### config.mk
export PLATFORM = asap7
export DESIGN_NAME = ps2_keyboard_decoder
export DESIGN_NICKNAME = d
export VERILOG_FILES = /design/src/rtl/ps2_keyboard_decoder.sv
export SDC_FILE = /design/constraint.sdc
export NUM_CORES = 1
export LEC_CHECK = 0
export ABC_AREA = 1
export BUFFER_PORTS_ARGS = -buffer_cell BUFx2_ASAP7_75t_R
export CORE_MARGIN = 1.5
export CORE_UTILIZATION = 60
export CORNER = TC
export CTS_CLUSTER_DIAMETER = 25
export DETAILED_ROUTE_END_ITERATION = 8
export PLACE_DENSITY = 0.82
export SLEW_MARGIN = 30
export SYNTH_ARGS = -nofsm -noshare
export SYNTH_HDL_FRONTEND = slang
export SYNTH_SLANG_ARGS = --single-unit
### constraint.sdc
# times in ps, capacitances in fF
create_clock -name clk -period 300 [get_ports clk]
set_input_delay 30 -clock clk [delete_from_list [all_inputs] [get_ports clk]]
set_output_delay 30 -clock clk [all_outputs]
set_load 5 [all_outputs]
### src/rtl/ps2_keyboard_decoder.sv
// PS/2 keyboard frame receiver: one bit per clk edge, start/odd-parity/stop
// checking, 8-bit scan code presented with a single-cycle done strobe.
module ps2_keyboard_decoder #(
  parameter bit CHECK_PARITY = 1'b1
) (
  input  logic       clk,
  input  logic       rst_n,  // synchronous, active-high despite the name
  input  logic       data,
  output logic [7:0] code,
  output logic       done
);

  typedef enum logic [1:0] {
    IDLE   = 2'd0,
    DATA   = 2'd1,
    PARITY = 2'd2,
    STOP   = 2'd3
  } state_t;

  state_t      state;
  state_t      state_next;
  logic [2:0]  bit_cnt;
  logic [7:0]  shift;
  logic        parity_ok;
  logic        load_code;

  // NOTE: sequential state uses non-blocking (<=) so every register samples
  // pre-edge values; blocking here would create order-dependent races.
  always_ff @(posedge clk) begin
    if (rst_n) begin
      state <= IDLE;
    end else begin
      state <= state_next;
    end
  end

  // NOTE: every combinational output gets a default first so no path through
  // the case leaves it unassigned, which would infer a latch.
  always_comb begin
    state_next = state;
    load_code  = 1'b0;
    unique case (state)
      IDLE:    if (!data) state_next = DATA;
      DATA:    if (bit_cnt == 3'd7) state_next = PARITY;
      PARITY:  state_next = STOP;
      STOP: begin
        state_next = IDLE;
        load_code  = data && (parity_ok || !CHECK_PARITY);
      end
      default: state_next = IDLE;
    endcase
  end

  always_ff @(posedge clk) begin
    if (rst_n) begin
      bit_cnt   <= 3'd0;
      shift     <= 8'h00;
      parity_ok <= 1'b0;
      code      <= 8'h00;
      done      <= 1'b0;
    end else begin
      done <= load_code;
      if (load_code) code <= shift;
      unique case (state)
        IDLE: if (!data) bit_cnt <= 3'd0;
        DATA: begin
          // LSB arrives first; shifting in from the top leaves it in [0].
          shift   <= {data, shift[7:1]};
          bit_cnt <= bit_cnt + 3'd1;
        end
        PARITY:  parity_ok <= ^{shift, data};
        default: ;
      endcase
    end
  end

endmodule

==> results.ini, run 1 <==
[worst_setup_path]
cp.depth = 4
worstPathMaxFanout = 10
cp_num_buf_inv = 2
endpoint = code[3]$_SDFFE_PP0P_
crit_family = flip-flops
startpoint_type = flop
cpMaxStageDelayCell = DFFHQNx1
crit_top_cell = INVx1
path_cells = INVx1 -> AND4x1 -> INVx1 -> OA21x2
arrival_ps = 279
max_stage_delay_ps = 67
crit_start = state[1]$_SDFFE_PP0P_
reg2reg_to = code[3]$_SDFFE_PP0P_
crit_type = flop to flop
worst-r2r-cell-count = 4
rr_startpoint = state[1]$_SDFFE_PP0P_
rrSetupSlack_ps = 70
worstSetupEndpointType = flop
cp.required_ps = 349

[floorplan]
dieArea_um2 = 68.2
die_w_um = 8.26
io_pins = 12
core_area_um2 = 26.9
die_h_um = 8.26
initial_core_util = 0.617
num_rows = 19

[finish]
antenna_cells = 0
final_cells = 178
syn_to_final_growth_pct = 12.4
final_cell_mix = OA21x2 (32), INVx1 (26), DFFHQNx1 (23), BUFx2 (16), XOR2x2 (10)
drive_above_1_share = 0.479
final_nets = 144
fillers = 158
final_common_cell = OA21x2

[place]
portBuffers = 11
routabilityCongestion = 0.509
placed_cells = 173
post-dp-hpwl_um = 189
dp_slack_ps = 76.6

[sta]
hold_slack_ps = 2.87
fin_crit_sh = 0.767
slew_violations = 0
skew_ps = 3.75
worst_slack_ps = 69.8
min_period_ps = 230
rsz0062_at_grt = no
tightestPinTransition_ps = 146
timing.fmax_mhz = 4340
setup_viol = 0
tns_ps = 0
slew-limit-headroom = 0.543
hold_viol_final = 0

[synth]
synth_fa_ha_area_frac = 0
synthSimpleGateAreaFrac = 0.0695
synth-seq-area-share = 0.405
synth_xor_area_frac = 0.147
synth_nets = 130
synth.distinct_cells = 18
async_flop_share = 0
ys_ff_latch = 23
synth-compound-area-share = 0.288
synth_area_um2 = 16.6
syn_avg_cell_area_um2 = 0.131
yosysWarningCount = 1
synth_ff_type = DFFHQNx1
synthCells = 127
synth_comb_area_leader = compound AO/OA/AOI/OAI gates

[global_routing]
grt_pass1_wl_um = 438
grtUsagem4 = 0.0163
grt_start_max_net_pins = 22
grt_util_m3 = 0.107
grt_util_all_layers = 0.0492
top_usage_layer = M3
grt-ovfl-total = 0
global_route.usage.m2 = 0.0990
first_global_vias = 1025

[route]
viasPerCell = 5.75
wirelength_um = 253
drc = 0
vias = 1024
first_pass_iters = 2
drt_iter0_drc = 19
wl_per_cell_um = 1.42
drtAntennaViolNets = 0

[pwr]
ir_drop_mv = 5.00
finalPower_mw = 0.221
cellLeakagePower_nw = 16.9
p_per_area_mw_per_mm2 = 11900

[clock_tree]
cts_inserted_buffers = 3
cts_tree = built
cts_setup_buffers = 0
clkSlewWorstSetupHoldPaths_ps = 37
clockRootBuffer = BUFx2
cts_max_path_buffers = 2
htree_levels = 1
clkSinkCount = 23
clk_latency_ps = 48

[outcome]
status = finished clean

[job]
drv_cap = 0

[worst_hold_path]
worstHoldStart = rst_n
hold_class = input port to flop

[how the worst min path moves through the flow]
| stage | to | slack, ps | cells after the start |
|---|---|---|---|
| global route | state[0]$_SDFFE_PP0P_ | 1 | 3 |
| global placement | state[0]$_SDFFE_PP0P_ | 46 | 2 |
| floorplan | state[0]$_SDFFE_PP0P_ | 25 | 1 |
| detailed placement | state[0]$_SDFFE_PP0P_ | 46 | 2 |
| CTS | state[0]$_SDFFE_PP0P_ | 2 | 3 |
| finish | state[0]$_SDFFE_PP0P_ | 3 | 3 |
[cells by family after synthesis]
group           after synthesis
compound gates               45
xor+xnor                     15
buf+inv                      31
flops                        23
simple gates                 13
[cell usage after synthesis (2+ instances only)]
master / count / area (um2)
NOR2x1: 4 / 0.350
DFFHQNx1: 23 / 6.71
AO21x1: 3 / 0.262
OA21x2: 32 / 3.27
NAND2x1: 7 / 0.612
INVx1: 26 / 1.14
AOI21x1: 4 / 0.467
OA211x2: 3 / 0.350
OAI21x1: 2 / 0.233
XOR2x2: 10 / 1.60
BUFx2: 3 / 0.219
XOR2x1: 2 / 0.350
XNOR2x2: 3 / 0.481
[registers in the layout (all words and copies together) (netlist names)]
name / count
bit_cnt: 3
code: 8
done: 1
parity_ok: 1
shift: 8
state: 2
[report_power, final]
part           total, mW  internal (mW)  switching [mW]
sequential         0.105         0.0996         0.00574
clock             0.0401         0.0137          0.0265
combinational     0.0757         0.0405          0.0352
total              0.221          0.154          0.0674
[repair_timing]
item                      4_1_cts  5_1_grt
hold endpoints to repair        2        0
resized for setup               0        0
hold buffers                    1        0
[per-stage QoR]
stage,cell area (um2),util
final,18.6,0.693
after global routing,18.6,0.693
after CTS,18.6,0.693
after detailed placement,18.3,0.680
after global placement,18.3,0.680
after floorplan,16.6,-
[layer usage]
layer	vias to the layer above	wire length [um]
M4	14	15
M6	0	0
M5	0	5
M3	36	132
M2	550	99
M7	-	0
M1	424	-
[cell type report]
type	instances	area, um2	share of cell area
multi-input combinational	73	8.37	0.449
sequential	23	6.71	0.360
inverter	27	1.20	0.0642
tap	38	1.11	0.0595
timing repair buffer	13	0.962	0.0516
clock buffer	4	0.292	0.0156
[tightest hold or removal path: cells and delay by family]
family / cells / cell delay (ps)
buffers and inverters: 2 / 32
AOI/OAI and AO/OA: 1 / 8
(Power assumes the default switching activity.)
==> inputs of run 2 (changes only) <==
--- a/config.mk
+++ b/config.mk
@@ -8,11 +8,11 @@
 export ABC_AREA = 1
 export BUFFER_PORTS_ARGS = -buffer_cell BUFx2_ASAP7_75t_R
 export CORE_MARGIN = 1.5
-export CORE_UTILIZATION = 60
+export CORE_UTILIZATION = 52
 export CORNER = TC
 export CTS_CLUSTER_DIAMETER = 25
 export DETAILED_ROUTE_END_ITERATION = 8
-export PLACE_DENSITY = 0.82
+export PLACE_DENSITY = 0.76
 export SLEW_MARGIN = 30
 export SYNTH_ARGS = -nofsm -noshare
 export SYNTH_HDL_FRONTEND = slang
==> constraint.sdc (replaced) <==
# times in ps, capacitances in fF
create_clock -name clk -period 190 [get_ports clk]
set_input_delay 19 -clock clk [delete_from_list [all_inputs] [get_ports clk]]
set_output_delay 19 -clock clk [all_outputs]
set_load 5 [all_outputs]
==> run 2 against run 1 <==
  * The flow now finishes with violations (setup timing)
  * Sequential share of layout area fell by 3.0 points
  * Clock skew is 0.38 ps higher
  * Critical path depth grew 2
  * Count of clock-buffer cells in the layout is the same
  * Critical endpoint is now parity_ok$_SDFFE_PP0P_
  * Largest cell class unchanged
==> results.ini, run 2 (same netlist as run 1, synthesis figures left out) <==
[clock_tree]
clkSlewWorstSetupHoldPaths_ps = 38  ; about the same
cts_tree = built
htree_levels = 1  ; unchanged
clockRootBuffer = BUFx2
clkSinkCount = 23  ; unchanged
cts_inserted_buffers = 3  ; unchanged
cts_max_path_buffers = 2  ; unchanged
clk_latency_ps = 49  ; about the same

[sta]
setup_viol = 9  ; +9
slew-limit-headroom = 0.831  ; +0.288
hold_slack_ps = 8.19  ; +5.32 ps
min_period_ps = 209  ; -21.6 ps
skew_ps = 4.13  ; +0.380 ps
rsz0062_at_grt = yes
slew_violations = 0  ; unchanged
fin_crit_sh = 1.10  ; +0.331
timing.fmax_mhz = 4790  ; +10%
tightestPinTransition_ps = 54.1  ; -92.3 ps
worst_slack_ps = -18.7  ; -88.4 ps
hold_viol_final = 0  ; unchanged

[place]
routabilityCongestion = 0.504  ; -1.1%
postPlaceCellArea_um2 = 19.3  ; +5.4%
portBuffers = 11  ; unchanged
post-dp-hpwl_um = 187  ; -0.95%

[global_routing]
grt_util_all_layers = 0.0427  ; -0.00657
grt-ovfl-total = 0  ; unchanged
first_global_vias = 1027  ; +0.20%
grt_pass1_wl_um = 428  ; -2.3%
grt_start_max_net_pins = 22  ; unchanged

[worst_setup_path]
worstPathMaxFanout = 3  ; -7
worstSetupEndpointType = flop
rrSetupSlack_ps = -19  ; -88 ps
arrival_ps = 245  ; -34 ps
cp.required_ps = 227  ; -122 ps
crit_type = flop to flop
startpoint_type = flop

[route]
wirelength_um = 261  ; +3.2%
drc = 0  ; unchanged
drtAntennaViolNets = 0  ; unchanged
drt_iter0_drc = 21  ; +2
first_pass_iters = 2  ; unchanged
viasPerCell = 5.74  ; -0.16%
wl_per_cell_um = 1.34  ; -5.8%
vias = 1120  ; +9.4%

[floorplan]
num_rows = 20  ; +1
die_h_um = 8.65  ; +4.7%
dieArea_um2 = 74.8  ; +9.7%
io_pins = 12  ; unchanged
initial_core_util = 0.547  ; -0.0703
die_w_um = 8.65  ; +4.7%
core_area_um2 = 30.3  ; +13%

[finish]
reg_top3 = code: 8 flops, shift: 8 flops, bit_cnt: 3 flops
antenna_cells = 0  ; unchanged
fin_util = 0.670  ; -0.0237
final_area_um2 = 20.3  ; +9.0%
syn_to_final_growth_pct = 22.5
drive_above_1_share = 0.555  ; +0.0763
multi_input_area_um2 = 8.43  ; +0.70%
final_nets = 159  ; +10%
fillers = 154  ; -2.5%
register_area_um2 = 6.71  ; unchanged
final_common_cell = OA21x2
final_cell_mix = OA21x2 (32), INVx1 (23), DFFHQNx1 (23), BUFx2 (18)

[pwr]
ir_drop_mv = 10.0  ; +100%
p_per_area_mw_per_mm2 = 18000  ; +51%
cellLeakagePower_nw = 19.8  ; +17%

[outcome]
status = finished, violations left
failed_checks = setup timing

[job]
drv_cap = 0  ; unchanged

[worst_hold_path]
hold_class = input port to flop

[run 2: cell types whose count changed in the layout (fill, tap and decap cells not counted), sizes merged]
cell,delta
BUF,+15
[run 2: layout make-up]
| class | count | share of cell area |
|---|---|---|
| Clock buffer | 4 | 0.0144 |
| Inverter | 27 | 0.0610 |
| Multi-Input combinational cell | 73 | 0.415 |
| Sequential cell | 23 | 0.330 |
| Tap cell | 40 | 0.0574 |
| Timing Repair Buffer | 28 | 0.122 |
[run 2: layer usage]
layer | GRT usage | up-vias | wire [um]
M6 | 0 | 0 | 0
M4 | 0.0134 | 14 | 18
M5 | 0.0185 | 0 | 10
M7 | 0 | - | 0
M3 | 0.0856 | 50 | 127
M1 | - | 454 | -
M2 | 0.0900 | 602 | 103
[run 2: critical path: stages, from the launching register on]
cell and delay, ps:
DFFHQNx1 69, XNOR2x2 44, XOR2x2 34, NAND2x1 10
AOI21x1 13, NOR2x1 15, AOI21x1 12
[run 2: power breakdown]
part | leakage [nW] | switching [mW] | internal (mW)
Sequential | 5.10 | 0.00881 | 0.157
Clock | 0.273 | 0.0428 | 0.0216
Combinational | 14.4 | 0.0578 | 0.0769
Total | 19.8 | 0.109 | 0.256
[run 2: through the flow]
stage          setup TNS, ps  power, mW  instances  setup slack (ps)
3_3_place_gp           -23.7      0.298        184             -13.4
4_1_cts                -59.4      0.362        193             -19.6
2_1_floorplan          -25.8      0.282        127             -11.1
5_1_grt                -74.1      0.375        195             -24.5
3_5_place_dp           -37.2      0.300        184             -17.9
6_report               -55.4      0.365        195             -18.7
[run 2: path summary, 6_finish.rpt]
path                                               from                       to  depth (start not counted)
worst max-delay path              shift[5]$_SDFFE_PP0P_   parity_ok$_SDFFE_PP0P_                          6
worst min register to register  bit_cnt[1]$_SDFFE_PP0P_  bit_cnt[1]$_SDFFE_PP0P_                          1
worst max register to register    shift[5]$_SDFFE_PP0P_   parity_ok$_SDFFE_PP0P_                          6
worst min-delay path                              rst_n    state[0]$_SDFFE_PP0P_                          4
[run 2: timing repair]
action                                  4_1_cts  5_1_grt
endpoints found under the hold margin         3        0
pin swaps                                    11        3
setup buffers                                 1        2
gates resized for setup                       3        2
endpoints found under the setup margin       14       17
gates cloned                                  1        0
hold buffers                                  3        0
==> inputs of run 3 (changes only) <==
--- a/config.mk
+++ b/config.mk
@@ -12,7 +12,10 @@
 export CORNER = TC
 export CTS_CLUSTER_DIAMETER = 25
 export DETAILED_ROUTE_END_ITERATION = 8
+export GPL_TIMING_DRIVEN = 1
 export PLACE_DENSITY = 0.76
+export RECOVER_POWER = 100
+export SKIP_LAST_GASP = 1
 export SLEW_MARGIN = 30
 export SYNTH_ARGS = -nofsm -noshare
 export SYNTH_HDL_FRONTEND = slang
==> run 3 against run 2 <==
  * The flow still finishes with violations (setup timing)
  * Count of clock-buffer cells in the layout unchanged
  * Sequential power about the same
  * Wire length decreased by 0.38%
  * Sequential share of layout area increased by 0.14 points
  * Setup slack about the same
  * Global-route usage unchanged
  * Largest cell class unchanged
  * Highest routed layer unchanged
==> results.ini, run 3 (same netlist as run 1, synthesis figures left out) <==
[outcome]
status = finished, violations left
failed_checks = setup timing

[worst_setup_path]
crit_type = flop to flop
cpMaxStageDelayCell = DFFHQNx1
cp.required_ps = 227  ; about the same
startpoint_type = flop
crit_top_cell = AOI21x1
cp.depth = 6  ; unchanged
worst-r2r-cell-count = 6  ; unchanged
worstPathMaxFanout = 3  ; unchanged
crit_family = XOR/XNOR gates
cp_num_buf_inv = 0  ; unchanged
max_stage_delay_ps = 69  ; about the same
worstSetupEndpointType = flop
arrival_ps = 245  ; about the same
path_cells = XNOR2x2 -> XOR2x2 -> NAND2x1 -> AOI21x1 -> NOR2x1 -> AOI21x1

[pwr]
ir_drop_mv = 9.99  ; -0.35%
finalPower_mw = 0.364  ; -0.41%
p_per_area_mw_per_mm2 = 18000  ; about the same
cellLeakagePower_nw = 19.5  ; -1.2%

[finish]
reg_top3 = code: 8 flops, shift: 8 flops, bit_cnt: 3 flops
final_nets = 159  ; unchanged
final_common_cell = OA21x2
drive_above_1_share = 0.555  ; unchanged
fillers = 156  ; +1.3%
final_area_um2 = 20.2  ; -0.43%
multi_input_area_um2 = 8.43  ; unchanged
final_cell_mix = OA21x2 (32), INVx1 (23), DFFHQNx1 (23), BUFx2 (20), XOR2x2 (10)
syn_to_final_growth_pct = 22.0
register_area_um2 = 6.71  ; unchanged
antenna_cells = 0  ; unchanged

[route]
drc = 0  ; unchanged
viasPerCell = 5.77  ; +0.45%
vias = 1125  ; +0.45%
wirelength_um = 260  ; -0.38%
first_pass_iters = 2  ; unchanged
wl_per_cell_um = 1.33  ; -0.38%
drtAntennaViolNets = 0  ; unchanged
drt_iter0_drc = 25  ; +19%

[clock_tree]
clk_latency_ps = 49  ; about the same
clkSlewWorstSetupHoldPaths_ps = 38  ; about the same
cts_tree = built
clockRootBuffer = BUFx2
cts_max_path_buffers = 2  ; unchanged
clkSinkCount = 23  ; unchanged
cts_inserted_buffers = 3  ; unchanged
htree_levels = 1  ; unchanged

[global_routing]
grt_util_all_layers = 0.0427  ; unchanged
grt_pass1_wl_um = 428  ; unchanged
grt-ovfl-total = 0  ; unchanged
first_global_vias = 1027  ; unchanged
grt_start_max_net_pins = 22  ; unchanged

[floorplan]
core_area_um2 = 30.3  ; unchanged
num_rows = 20  ; unchanged
dieArea_um2 = 74.8  ; unchanged
die_w_um = 8.65  ; unchanged
die_h_um = 8.65  ; unchanged
io_pins = 12  ; unchanged
initial_core_util = 0.547  ; unchanged

[sta]
fin_crit_sh = 1.10  ; about the same
timing.fmax_mhz = 4790  ; about the same
min_period_ps = 209  ; +0.00240 ps
worst_slack_ps = -18.7  ; -0.00240 ps
slew-limit-headroom = 0.831  ; about the same
tightestPinTransition_ps = 54.0  ; -0.0360 ps
skew_ps = 4.12  ; -0.0115 ps
slew_violations = 0  ; unchanged
tns_ps = -152  ; -96.1 ps
rsz0062_at_grt = yes
setup_viol = 17  ; +8
hold_viol_final = 0  ; unchanged

[place]
routabilityCongestion = 0.504  ; unchanged
post-dp-hpwl_um = 187  ; unchanged
portBuffers = 11  ; unchanged
postPlaceCellArea_um2 = 19.3  ; unchanged

[job]
drv_cap = 0  ; unchanged

[worst_hold_path]
hold_class = input port to flop
min_path_cells = 4  ; unchanged

run 3: cell types whose count changed in the layout (fill, tap and decap cells not counted):
cell and delta:
BUFx6f -1, BUFx3 -1, BUFx2 +2
run 3: worst paths after layout:
kind | from | end | slack (ps)
worst max-delay path | shift[5]$_SDFFE_PP0P_ | parity_ok$_SDFFE_PP0P_ | -19
worst min-delay path | rst_n | state[0]$_SDFFE_PP0P_ | 8
worst max register to register | shift[5]$_SDFFE_PP0P_ | parity_ok$_SDFFE_PP0P_ | -19
worst min register to register | bit_cnt[1]$_SDFFE_PP0P_ | bit_cnt[1]$_SDFFE_PP0P_ | 64
run 3: timing repair:
action,CTS,global route
setup buffers,1,2
hold buffers,3,0
endpoints found under the hold margin,3,0
cloned,1,0
gates resized for setup,3,2
setup endpoints to repair,14,17
pin swaps,11,3
run 3: per-layer routing:
metal	GRT usage	wire length, um
M3	0.0856	126
M5	0.0185	10
M2	0.0900	104
M6	0	0
M7	0	0
M4	0.0134	18
run 3: worst reg2reg max path, delay by kind of cell (launching register included):
| family | cells | stage delay, ps |
|---|---|---|
| XOR/XNOR | 2 | 78 |
| AO/OA/AOI/OAI | 2 | 25 |
| flip-flops | 1 | 69 |
| AND/OR/NAND/NOR | 2 | 25 |
run 3: report_power, final:
group	total, mW	internal, mW	leakage [nW]	switching (mW)
logic	0.133	0.0757	14.2	0.0575
registers	0.166	0.157	5.10	0.00883
clock network	0.0643	0.0216	0.273	0.0427
run 3: metrics by stage:
step / cells / setup WS, ps / hold WS, ps / utilization
final: 195 / -18.7 / 8.22 / 0.667
after global routing: 195 / -24.5 / 8.15 / 0.667
after CTS: 193 / -19.6 / 6.29 / 0.660
after detailed placement: 184 / -17.9 / 35.3 / 0.635
after global placement: 184 / -13.4 / 34.7 / 0.635
after floorplan: 127 / -11.1 / 13.7 / -
run 3: cell type report:
cell class,instances,area share
clock buffers,4,0.0144
inverters,27,0.0613
repair buffers,28,0.118
well taps,40,0.0577
flip-flops and latches,23,0.332
multi-input cells,73,0.417
